**config.mk**
```make
export PLATFORM = ihp-sg13g2
export DESIGN_NAME = boot_load_ctrl
export DESIGN_NICKNAME = d
export VERILOG_FILES = /design/src/rtl/boot_load_ctrl.sv
export SDC_FILE = /design/constraint.sdc
export NUM_CORES = 1
export LEC_CHECK = 0
export ABC_AREA = 1
export BUFFER_PORTS_ARGS = -buffer_cell sg13g2_buf_4
export CORE_MARGIN = 22
export CORE_UTILIZATION = 55
export DETAILED_ROUTE_END_ITERATION = 12
export PLACE_DENSITY = 0.81
export SYNTH_ARGS = -nofsm -noshare
export SYNTH_HDL_FRONTEND = slang
export SYNTH_SLANG_ARGS = --single-unit
```
**constraint.sdc**
```tcl
create_clock -name clock -period 3.7 [get_ports clock]
set_input_delay 0.185 -clock clock [delete_from_list [all_inputs] [get_ports clock]]
set_output_delay 0.185 -clock clock [all_outputs]
set_load 0.05 [all_outputs]
```
**src/rtl/boot_load_ctrl.sv**
```systemverilog
// boot_load_ctrl: button-triggered program-load sequencer driving loader/CPU resets and memory write routing.
// Optional load watchdog compiled in with BOOT_WATCHDOG_EN.
module boot_load_ctrl #(
    parameter int DEBOUNCE_CYCLES = 20000,
    parameter int RELEASE_DELAY   = 16,
    parameter int TIMEOUT_CYCLES  = 50000000
) (
    input  logic        clock,
    input  logic        rst,
    input  logic        start_pg,
    input  logic        upg_done_i,
    input  logic        upg_wen_i,
    input  logic [14:0] upg_adr_i,
    output logic        upg_rst_o,
    output logic        cpu_rst_o,
    output logic        rom_wen_o,
    output logic        dmem_wen_o,
    output logic [1:0]  mode_o,
    output logic [15:0] words_loaded_o,
    output logic        err_o
);
    typedef enum logic [1:0] {RUN = 2'd0, LOAD = 2'd1, DRAIN = 2'd2} state_t;
    localparam int DW = $clog2(DEBOUNCE_CYCLES + 2);
    localparam int RW = $clog2(RELEASE_DELAY + 1);
    state_t state, state_d;
    logic sync0, sync1, press, timeout, unused_bits;
    logic [DW-1:0] db_cnt;
    logic [RW-1:0] dly;
    assign unused_bits = ^{upg_adr_i[13:0], TIMEOUT_CYCLES == 0};
    always_ff @(posedge clock) begin
        if (rst) begin
            sync0 <= 1'b0;
            sync1 <= 1'b0;
        end else begin
            sync0 <= start_pg;
            sync1 <= sync0;
        end
    end
    // Counter parks one past the threshold so a held button fires only once.
    always_ff @(posedge clock) begin
        if (rst || !sync1)
            db_cnt <= '0;
        else if (db_cnt != DW'(DEBOUNCE_CYCLES + 1))
            db_cnt <= db_cnt + 1'b1;
    end
    assign press = db_cnt == DW'(DEBOUNCE_CYCLES);
`ifdef BOOT_WATCHDOG_EN
    localparam int TW = $clog2(TIMEOUT_CYCLES + 1);
    logic [TW-1:0] wd;
    always_ff @(posedge clock) begin
        if (rst || state != LOAD || upg_wen_i)
            wd <= '0;
        else if (!timeout)
            wd <= wd + 1'b1;
    end
    assign timeout = state == LOAD && !upg_wen_i && !upg_done_i && wd == TW'(TIMEOUT_CYCLES - 1);
`else
    assign timeout = 1'b0;
`endif
    always_comb begin
        state_d = state;
        case (state)
            RUN:     state_d = press ? LOAD : RUN;
            LOAD:    state_d = (upg_done_i || timeout) ? DRAIN : LOAD;
            DRAIN:   state_d = (dly == RW'(RELEASE_DELAY - 1)) ? RUN : DRAIN;
            default: state_d = RUN;
        endcase
    end
    always_ff @(posedge clock) begin
        if (rst) begin
            state          <= RUN;
            cpu_rst_o      <= 1'b1;
            dly            <= '0;
            words_loaded_o <= '0;
            err_o          <= 1'b0;
        end else begin
            state     <= state_d;
            cpu_rst_o <= state_d != RUN;
            dly       <= (state == DRAIN) ? dly + 1'b1 : '0;
            if (state == RUN && press)
                words_loaded_o <= '0;
            else if (state == LOAD && upg_wen_i && words_loaded_o != 16'hFFFF)
                words_loaded_o <= words_loaded_o + 1'b1;
            if (state == RUN && press)
                err_o <= 1'b0;
            else if (timeout)
                err_o <= 1'b1;
        end
    end
    assign mode_o     = state;
    assign upg_rst_o  = state != LOAD;
    assign rom_wen_o  = state == LOAD && upg_wen_i && !upg_adr_i[14];
    assign dmem_wen_o = state == LOAD && upg_wen_i && upg_adr_i[14];
endmodule

```
==> impl_results.md, run 1 <==
- Area contributors post-synth: dfrbpq_1, nand2_1, nor2_1
- ANT nets after route: 0
- Num Clock Sinks: 41
- Clk_skew: 0.004781 ns
- Max-fanout violation count: 0
- Clock power share: 24.3%
- Worst-path fanout max: 7
- Dpl hpwl: 4408 um
- Die width: 125.7 um
- Mapped Avg Cell Area: between 15 and 20 sq um
- Ratio of final minimum period to clock period: 55.56%
- Drt pass-1 iters: 4
- Worst EP arrival: 2.17 ns
- Inserted Diodes: 0
- Synthesized area: about 3700 sq um
- CP startpoint kind: flip-flop
- Share of cells above drive strength 1: 14.24%
- Comb power frac: under 10%
- Min-delay worst type: input port to flip-flop
- Initial antenna violation count: 0
- Power Density: 181.6 nW/um^2
- Worst setup margin: between 1.5 and 2 ns
- First-pass GRT wire length: 9489 um
- Routed wire length: 5605 um
- H-tree depth: 3
- Netlist cell types: 22
- Final setup vio count: 0
- Drt via density: about 4.9
- Max Freq: 486.4 MHz
- CP peak stage delay: 0.25 ns
- Final hold violation count: 0
- Setup TNS: 0 ns
- CTS root buf: buf_4
- CP Capture Type: flip-flop
- Final critical-path required period: ~2.1 ns
- Leakage power: approximately 0.14 uW
- CTS buffer count: 9
- CTS Buffer Depth: 2
- Max-slew headroom: 90.37%
- Status: finished, final reports clean
- # Taps: 0
- Core area: 6477 sq um
- Post-CTS Setup Bufs: 0
- Seq pwr share: 73.7%
- Worst-Skew Late Latency: 0.23 ns
- Hold depth: 2
- Worst Hold End: sync0
- Slowest CP cell: dfrbpq_1
- Cell Chain, Critical Path: nand2_2, nor3_2, nand4_1, nor3_2, nand3_1, nor3_2, nand3_1, buf_1, buf_1, nand2_1, nand2_1, nor2b_1
- Post_cts resized: 0
- Final GP Congestion: 0.4941
- Die Span Y: about 130 um
- Required time of the critical path: 3.81 ns
- Hold buffers post-CTS: 0
- Via count: 1592
- Syn Inst Count: 240
- Die ar.: 15800 sq um
- Max IR drop VDD: 1.452 mV
- Crit path kind: flip-flop to flip-flop
- Sw Ratio: 14.09%
- Via count of the first global-routing pass: 1652
- Ys Warns: 1
- Final Max Tran Viols: 0
- Worst Hold Launch: start_pg
- Fin nets: 338
- Critical Path Most Common Cell: nor3_2
- Worst r2r src: words_loaded_o[0]
- TritonCTS clock tree: built
- Least-Margin Pin Slew: 0.2416 ns
- I/O Pins: 43
- Synthesized flop and latch total: 41
- Worst Setup Slack post-DPL: 1.699 ns
- Initial drt markers: 72
- Post-synthesis sequential area ratio: 54.69%
- DR WL/cell: approximately 17 um
- Port bufs: 27
- Total global-route track usage: 5.464%
- Row cnt: 21
- Max Cap Violations: 0
- DRC: 0
- Psw: around 110 uW
- Unrepaired setup endpoints after global routing: false
- FF-to-FF path depth: 12
- Critical R2R Capture: words_loaded_o[7]
- Area grow syn2layout: 22.08%
- Starting density of the core: 56.69%
- Internal power: 699.2 uW
- Delay-heaviest family, CP: simple AND/OR/NAND/NOR gates
- Worst path bufs/invs: 2
- Clk slew on worst S/H paths: 0.05 ns
- Reg2reg setup slack: 1.64 ns
- Top-area cell type share of the netlist area: 54.69%
- Largest net degree at the start of global routing: 9
- GRT Residual Overflow: 0
- Largest area contributor in the netlist: dfrbpq_1
==> cell type report <==
cell class / instances / area, sq um
Clock buffer: 9 / 130.6
Clock inverter: 7 / 38.10
Fill cell: 318 / 1994
Inverter: 34 / 185.1
Multi-Input combinational cell: 157 / 1381
Sequential cell: 41 / 2009
Tie cell: 42 / 304.8
Timing Repair Buffer: 33 / 435.5
==> cells by family (layout without fill, tap and decap cells) <==
family | count (synthesis) | after routing | share of synthesized area [%]
flip-flops | 41 | 41 | 54.69
AO/OA/AOI/OAI | 22 | 22 | 5.483
XOR/XNOR | 5 | 5 | 1.976
AND/OR/NAND/NOR | 130 | 130 | 30.14
other | 2 | 42 | 0.3953
buffers and inverters | 40 | 83 | 7.312
==> stage by stage <==
step	utilization, %	power, uW	std cells	hold WS, ns	instance area (sq um)
2_1_floorplan	-	618.9	280	0.2378	3963
4_1_cts	69.22	819.8	323	0.1010	4483
3_5_place_dp	66.61	623.5	307	0.2617	4315
6_report	69.22	814.1	323	0.1092	4483
3_3_place_gp	66.61	623.3	307	0.2488	4315
5_1_grt	69.22	841.2	323	0.07818	4483
==> layer usage <==
metal	wire length, um	up-vias	GRT usage, %	share of wire, %
Metal1	-	911	-	-
Metal2	3154	657	14.71	56
Metal3	2338	24	7.859	42
Metal4	111	0	0.2097	2.0
Metal5	0	-	0	0
==> how the worst max path moves through the flow <==
stage | to | depth (start not counted) | startpoint | slack, ns
floorplan | words_loaded_o[9] | 12 | words_loaded_o[0] | 2.05
global placement | words_loaded_o[7] | 12 | words_loaded_o[0] | 1.72
detailed placement | words_loaded_o[6] | 12 | words_loaded_o[0] | 1.70
CTS | words_loaded_o[6] | 12 | words_loaded_o[0] | 1.66
global route | words_loaded_o[8] | 12 | words_loaded_o[0] | 1.43
finish | words_loaded_o[7] | 12 | words_loaded_o[0] | 1.64
==> state kept, by name, indices dropped and copies added, names as in the netlist <==
signal,cells
cpu_rst_o,1
db_cnt,15
dly,5
mode_o,2
sync0,1
sync1,1
words_loaded_o,16
==> worst reg2reg max path, stage delays in order (launching register included) <==
cell and delay, ns:
dfrbpq_1 0.25, nand2_2 0.10, nor3_2 0.13, nand4_1 0.19
nor3_2 0.14, nand3_1 0.20, nor3_2 0.14, nand3_1 0.25
buf_1 0.19, buf_1 0.15, nand2_1 0.07, nand2_1 0.06
nor2b_1 0.07
==> power by group through the flow <==
stage / Clock [uW] / Combinational [uW] / Sequential [uW]
2_1_floorplan: 0 / 10.8 / 608
3_3_place_gp: 0 / 16.0 / 607
3_5_place_dp: 0 / 16.2 / 607
4_1_cts: 204 / 16.2 / 599
5_1_grt: 223 / 19.2 / 599
6_report: 198 / 16.8 / 600
==> placed cells by master (no fill, tap or decap), types with 3 or more instances in the layout <==
cell type	n
dfrbpq_1	41
inv_1	41
nand2_2	3
nor2b_1	9
a21oi_1	19
tiehi	41
buf_4	36
and2_1	3
nor2b_2	4
nor2_1	34
nor3_2	3
nor4_1	3
buf_1	6
xnor2_1	5
nand2_1	34
nand3_1	14
nor3_1	21
==> Yosys cell counts (all sizes together) <==
library cell   n
nand3         14
nor4           3
tielo          1
inv           34
nand4          2
tiehi          1
dfrbpq        41
and2           3
nor2          34
a22oi          1
buf            6
nor3          24
nand2         37
o21ai          2
nor2b         13
xnor2          5
a21oi         19
Power figures use the tool's default switching activity.
==> run 2, diff against run 1 <==
--- a/config.mk
+++ b/config.mk
@@ -5,7 +5,7 @@
 export SDC_FILE = /design/constraint.sdc
 export NUM_CORES = 1
 export LEC_CHECK = 0
-export ABC_AREA = 1
+export ABC_AREA = 0
 export BUFFER_PORTS_ARGS = -buffer_cell sg13g2_buf_4
 export CORE_MARGIN = 22
 export CORE_UTILIZATION = 55
==> constraint.sdc (replaced) <==
create_clock -name clock -period 2 [get_ports clock]
set_input_delay 0.1 -clock clock [delete_from_list [all_inputs] [get_ports clock]]
set_output_delay 0.1 -clock clock [all_outputs]
set_load 0.05 [all_outputs]
==> run 2 against run 1 <==
Maximum frequency rose by 36%. Clock power rose by 83%. Global-route usage barely moved. Via count rose by 6.3%. Combinational power rose by 89%. Area after synthesis rose by 4.7%. Critical endpoint is now words_loaded_o[0]. Highest routed layer unchanged.
==> impl_results.md, run 2 <==
- Power Density: 320.6 nW/um^2 (+77%)
- Num Clock Sinks: 41 (unchanged)
- Fin cells: 305 (-5.6%)
- Final hold violation count: 0 (unchanged)
- Via count: 1692 (+6.3%)
- Post-CTS Setup Bufs: 0 (unchanged)
- Final critical-path required period: 1.509 ns (-0.5473 ns)
- Post_cts resized: 0 (unchanged)
- Via count of the first global-routing pass: 1665 (+0.79%)
- Share of cells above drive strength 1: 13.44% (-0.80 points)
- Ys Warns: 1 (unchanged)
- Leakage power: 0.1439 uW (+0.74%)
- Max-slew headroom: 85.01% (-5.4 points)
- Initial drt markers: 71 (-1.4%)
- Mapped Avg Cell Area: 17.32 sq um (+13%)
- CTS buffer count: 9 (unchanged)
- Dpl hpwl: 4665 um (+5.8%)
- Initial antenna violation count: 0 (unchanged)
- Synth Flop Type: dfrbpq_1
- Fin nets: 320 (-5.3%)
- Max IR drop VDD: 2.754 mV (+90%)
- DRC: 0 (unchanged)
- Top-count cell post-synth: dfrbpq_1
- Total global-route track usage: 5.452% (-0.013 points)
- Most frequent cells in the layout: dfrbpq_1, tiehi, buf_4
- Post-placement cell count: 289 (-5.9%)
- Row cnt: 21 (unchanged)
- H-tree depth: 3 (unchanged)
- Post-synthesis sequential area ratio: 52.24% (-2.5 points)
- Routed wire length: 6058 um (+8.1%)
- Hold buffers post-CTS: 0 (unchanged)
- Total Power: 1504 uW (+85%)
- First-pass GRT wire length: 9842 um (+3.7%)
- CTS root buf: buf_4
- Biggest register: words_loaded_o
- Crit path kind: flip-flop to flip-flop
- CTS Buffer Depth: 2 (unchanged)
- Biggest regs: words_loaded_o: 16 flops, db_cnt: 15 flops, dly: 5 flops
- GRT Residual Overflow: 0 (unchanged)
- Starting density of the core: 57.99% (+1.3 points)
- Ratio of final minimum period to clock period: 75.43% (+20 points)
- Core area: 6630 sq um (+2.4%)
- Synthesized flop and latch total: 41 (unchanged)
- Max-fanout violation count: 0 (unchanged)
- Worst-Skew Late Latency: 0.23 ns (about the same)
- Area grow syn2layout: 22.04% (about the same)
- Clk_skew: 0.002396 ns (-0.002385 ns)
- Worst EP arrival: 1.61 ns (-0.56 ns)
- Largest area contributor in the netlist: dfrbpq_1
- Fill count: 305 (-4.1%)
- Die Span Y: 127.6 um (+1.5%)
- Min-delay worst type: input port to flip-flop
- Drt via density: 5.548 (+13%)
- Top-area cell type share of the netlist area: 52.24% (-2.5 points)
- Drt pass-1 iters: 4 (unchanged)
- TritonCTS clock tree: built
- Final setup vio count: 0 (unchanged)
- Unrepaired setup endpoints after global routing: false
- Final Max Tran Viols: 0 (unchanged)
- Synth top cells by count: dfrbpq_1, nor2_1, nor4_1, nand3_1, nor2b_1
- Max Freq: 662.9 MHz (+36%)
- CP Capture Type: flip-flop
- Max reg flops: 16 (unchanged)
- Final GP Congestion: 0.5041 (+2.0%)
- Synthesized area: 3845 sq um (+4.7%)
- Required time of the critical path: 2.10 ns (-1.71 ns)
- # Taps: 0 (unchanged)
- Die width: 127.6 um (+1.5%)
- ANT nets after route: 0 (unchanged)
- Syn Inst Count: 222 (-7.5%)
- Port bufs: 27 (unchanged)
- Die ar.: 16280 sq um (+3.0%)
- Area contributors post-synth: dfrbpq_1, nor2_1, nor4_1
- CP startpoint kind: flip-flop
- Netlist cell types: 30 (+36%)
- Inserted Diodes: 0 (unchanged)
- Worst-path fanout max: 8 (+1)
- Largest net degree at the start of global routing: 9 (unchanged)
- Setup TNS: 0 ns (unchanged)
- DR WL/cell: 19.86 um (+14%)
- Max Cap Violations: 0 (unchanged)
- Status: finished, final reports clean
- I/O Pins: 43 (unchanged)
- Clk slew on worst S/H paths: 0.04 ns (about the same)
- Least-Margin Pin Slew: 0.3760 ns (+0.1344 ns)
## run 2: cell types whose count changed after synthesis, sizes merged, moves of 4 or more
cell,change
nand2,-29
inv,-26
nor3,-20
nor4,+16
a21oi,-10
xor2,+9
nand4,+8
a221oi,+6
nand2b,+6
o21ai,+6
or3,+6
or4,+6
nor2,-5
and4,+4
## run 2: layout make-up
| cell class | instances | area (sq um) | share of cell area, % |
|---|---|---|---|
| clock buffer | 9 | 130.6 | 2.784 |
| clock inverter | 7 | 38.10 | 0.8121 |
| inverter | 8 | 43.55 | 0.9281 |
| multi-input combinational | 163 | 1716 | 36.58 |
| sequential | 41 | 2009 | 42.81 |
| tie | 42 | 304.8 | 6.497 |
| timing repair buffer | 35 | 450.0 | 9.590 |
## run 2: layer usage
| layer | up-vias | global-route usage, % | routed length [um] |
|---|---|---|---|
| Metal3 | 9 | 8.901 | 2815 |
| Metal4 | 0 | 0 | 24 |
| Metal1 | 949 | - | - |
| Metal5 | - | 0 | 0 |
| Metal2 | 734 | 13.46 | 3219 |
## run 2: path summary, 6_finish.rpt
| kind | from | endpoint | slack [ns] | cells past startpoint |
|---|---|---|---|---|
| setup / recovery | db_cnt[9] | words_loaded_o[0] | 0.49 | 5 |
| hold / removal | start_pg | sync0 | 0.02 | 2 |
| setup reg to reg | db_cnt[9] | words_loaded_o[0] | 0.49 | 5 |
| hold reg to reg | sync0 | sync1 | 0.26 | 1 |
## run 2: critical path, stage by stage (launching register included)
cell      delay, ns
dfrbpq_1       0.23
nand3_1        0.21
or4_1          0.28
nor4_1         0.31
buf_1          0.26
nor4_1         0.10
## run 2: logic make-up after synthesis
| family | count (synthesis) | synth area share, % |
|---|---|---|
| flip-flops | 41 | 52.24 |
| AO/OA/AOI/OAI | 24 | 6.607 |
| buffers and inverters | 16 | 2.737 |
| other | 2 | 0.3775 |
| XOR/XNOR | 16 | 6.041 |
| AND/OR/NAND/NOR | 123 | 32.00 |
## run 2: report_power, final
group / internal (uW) / switching, uW
Combinational: 10.1 / 21.5
Sequential: 1110 / 0.688
Clock: 176 / 188
Total: 1290 / 210
## run 2: stage by stage
| step | area, sq um | setup slack, ns | utilization [%] | hold WS [ns] |
|---|---|---|---|---|
| finish | 4692 | 0.4914 | 70.77 | 0.02166 |
| global placement | 4523 | 0.4888 | 68.23 | 0.2484 |
| detailed placement | 4523 | 0.5004 | 68.23 | 0.2505 |
| CTS | 4692 | 0.4761 | 70.77 | 0.01741 |
| floorplan | 4135 | 0.6715 | - | 0.1901 |
| global route | 4692 | 0.3526 | 70.77 | 0.005627 |
==> run 3, diff against run 2 <==
--- a/config.mk
+++ b/config.mk
@@ -8,9 +8,9 @@
 export ABC_AREA = 0
 export BUFFER_PORTS_ARGS = -buffer_cell sg13g2_buf_4
 export CORE_MARGIN = 22
-export CORE_UTILIZATION = 55
+export CORE_UTILIZATION = 50
 export DETAILED_ROUTE_END_ITERATION = 12
-export PLACE_DENSITY = 0.81
+export PLACE_DENSITY = 0.77
 export SYNTH_ARGS = -nofsm -noshare
 export SYNTH_HDL_FRONTEND = slang
 export SYNTH_SLANG_ARGS = --single-unit
==> constraint.sdc (replaced) <==
create_clock -name clock -period 1.25 [get_ports clock]
set_input_delay 0.0625 -clock clock [delete_from_list [all_inputs] [get_ports clock]]
set_output_delay 0.0625 -clock clock [all_outputs]
set_load 0.05 [all_outputs]
==> run 3 against run 2 <==
Maximum frequency is 29% higher. Core utilization is 5.4 points lower. Power is 60% higher. Sequential cell count stayed put. Largest cell class unchanged. Worst setup slack worse by 0.41 ns. Highest routed layer unchanged.
==> impl_results.md, run 3 (synthesized netlist as in run 2, its figures left out) <==
- Status: finished, final reports clean
- WL Metal4: 119 um (+400%)
- Max IR drop VDD: 9.706 mV (+250%)
- Core area: 7595 sq um (+15%)
- Worst EP arrival: 1.27 ns (-0.34 ns)
- CTS Buffer Depth: 2 (unchanged)
- Sw Ratio: 13.97% (+0.019 points)
- Max reg flops: 16 (unchanged)
- Drt pass-1 iters: 4 (unchanged)
- Drt via density: 5.408 (-2.5%)
- Post-DP Area: 4696 sq um (+3.8%)
- Most common cell after layout, fill and taps aside: tiehi
- CTS root buf: buf_4
- Final GP Congestion: 0.5096 (+1.1%)
- DR WL/cell: 19.59 um (-1.4%)
- Leakage power: 0.1873 uW (+30%)
- Port bufs: 27 (unchanged)
- Crit path kind: flip-flop to flip-flop
- Die ar.: 17340 sq um (+6.5%)
- # Taps: 0 (unchanged)
- Worst path bufs/invs: 3 (+2)
- Worst setup margin: 0.08414 ns (-0.4073 ns)
- Worst Setup EP: words_loaded_o[12]
- TritonCTS clock tree: built
- Worst hold slack: 0.02113 ns (-0.0005283 ns)
- Power Density: 486.1 nW/um^2 (+52%)
- Clk slew on worst S/H paths: 0.04 ns (about the same)
- CP peak stage delay: 0.21 ns (-0.10 ns)
- Starting density of the core: 50.62% (-7.4 points)
- ANT nets after route: 0 (unchanged)
- Final hold violation count: 0 (unchanged)
- Via count: 1801 (+6.4%)
- Critical R2R Capture: words_loaded_o[12]
- Clk_skew: 0.004505 ns (+0.002109 ns)
- Biggest register: words_loaded_o
- Total global-route track usage: 5.334% (-0.12 points)
- Worst-Skew Late Latency: 0.22 ns (about the same)
- Num Clock Sinks: 41 (unchanged)
- Hold depth: 3 (+1)
- Slowest CP cell: dfrbpq_1
- Number of stages on the worst setup path: 7 (+2)
- Final setup vio count: 0 (unchanged)
- Die width: 131.7 um (+3.2%)
- Reg2reg setup slack: 0.08 ns (-0.41 ns)
- Max-slew headroom: 89.06% (+4.1 points)
- Initial antenna violation count: 0 (unchanged)
- Unrepaired setup endpoints after global routing: false
- Required time of the critical path: 1.35 ns (-0.75 ns)
- Inserted Diodes: 0 (unchanged)
- Delay-heaviest family, CP: simple AND/OR/NAND/NOR gates
- Largest net degree at the start of global routing: 9 (unchanged)
- Worst Setup Slack post-DPL: -0.01822 ns (-0.5186 ns)
- Row cnt: 23 (+9.5%)
- CTS buffer count: 9 (unchanged)
- Min-delay worst type: input port to flip-flop
- Fill count: 388 (+27%)
- Initial drt markers: 98 (+38%)
- Clock power share: 24.1% (about the same)
- WL Metal2: 3597 um (+12%)
- First-pass GRT wire length: 10630 um (+8.0%)
- I/O Pins: 43 (unchanged)
- H-tree depth: 3 (unchanged)
- Metal3 wire len: 2806 um (-0.32%)
- GRT Residual Overflow: 0 (unchanged)
- Dpl hpwl: 4908 um (+5.2%)
- Max Cap Violations: 0 (unchanged)
- Total Power: 2412 uW (+60%)
- Routed wire length: 6524 um (+7.7%)
- Via count of the first global-routing pass: 1816 (+9.1%)
- Psw: 336.9 uW (+61%)
- Biggest regs: words_loaded_o: 16 flops, db_cnt: 15 flops, dly: 5 flops
- Post-placement cell count: 310 (+7.3%)
- Fin nets: 348 (+8.8%)
- CP Capture Type: flip-flop
- Final critical-path required period: 1.166 ns (-0.3427 ns)
- Max Freq: 857.7 MHz (+29%)
- Design Area, Final: 4962 sq um (+5.8%)
- Worst-path fanout max: 7 (-1)
- Ratio of final minimum period to clock period: 93.27% (+18 points)
- Comb power frac: 2.2% (about the same)
- Fin cells: 333 (+9.2%)
- Area grow syn2layout: 29.07%
- Least-Margin Pin Slew: 0.2742 ns (-0.1017 ns)
- Cell Chain, Critical Path: nand4_1, buf_2, nor4_2, buf_2, buf_1, and3_1, nor4_1
- Die Span Y: 131.7 um (+3.2%)
- Crit. Startpoint: words_loaded_o[3]
- FF-to-FF path depth: 7 (+2)
- CP startpoint kind: flip-flop
- Worst r2r src: words_loaded_o[3]
- Max-fanout violation count: 0 (unchanged)
- Critical Path Most Common Cell: buf_2
- Seq pwr share: 73.6% (about the same)
- Share of cells above drive strength 1: 17.12% (+3.7 points)
- Internal power: 2075 uW (+60%)
- Final Max Tran Viols: 0 (unchanged)
- Most frequent cells in the layout: tiehi, buf_4, dfrbpq_1
- DRC: 0 (unchanged)
run 3: layout make-up:
class / instances / area (sq um) / area share, %
clock buffers: 9 / 130.6 / 2.633
inverters: 8 / 43.55 / 0.8775
tie cells: 42 / 304.8 / 6.143
multi-input cells: 163 / 1735 / 34.95
flip-flops and latches: 41 / 2021 / 40.73
clock inverters: 7 / 38.10 / 0.7678
repair buffers: 63 / 689.5 / 13.89
run 3: tightest hold or removal path: cells and delay by family:
family	cells	cell delay, ns
buffers and inverters	1	0.06
AO/OA/AOI/OAI	1	0.05
AND/OR/NAND/NOR	1	0.04
run 3: power by group through the flow:
stage	Sequential, uW	Clock, uW	Combinational, uW
2_1_floorplan	1800	0	28.9
3_3_place_gp	1800	0	48.0
3_5_place_dp	1800	0	48.2
4_1_cts	1770	604	52.3
5_1_grt	1770	652	60.1
6_report	1780	583	54.0
run 3: worst min-delay path by stage:
stage,start,to,slack (ns)
5_1_grt,upg_done_i,mode_o[1],0.01
4_1_cts,upg_done_i,mode_o[1],0.01
2_1_floorplan,start_pg,sync0,0.15
6_report,upg_done_i,mode_o[1],0.02
3_5_place_dp,rst,mode_o[1],0.21
3_3_place_gp,rst,mode_o[1],0.21
run 3: per-layer routing:
layer	part of all wire, %	vias up	GRT usage, %
Metal1	-	1013	-
Metal3	43	23	8.242
Metal5	0	-	0
Metal4	1.8	0	0
Metal2	55	765	13.78
run 3: stage by stage:
step	setup TNS [ns]	utilization (%)
global placement	0	61.83
floorplan	-0.001341	-
global route	0	65.34
CTS	0	64.79
finish	0	65.34
detailed placement	-0.01911	61.83
run 3: what timing repair did:
item,in CTS,in global routing
endpoints found under the hold margin,2,0
gates resized for setup,0,7
setup endpoints to repair,4,13
setup buffers,3,2
hold buffers,2,0
pin swaps,1,2
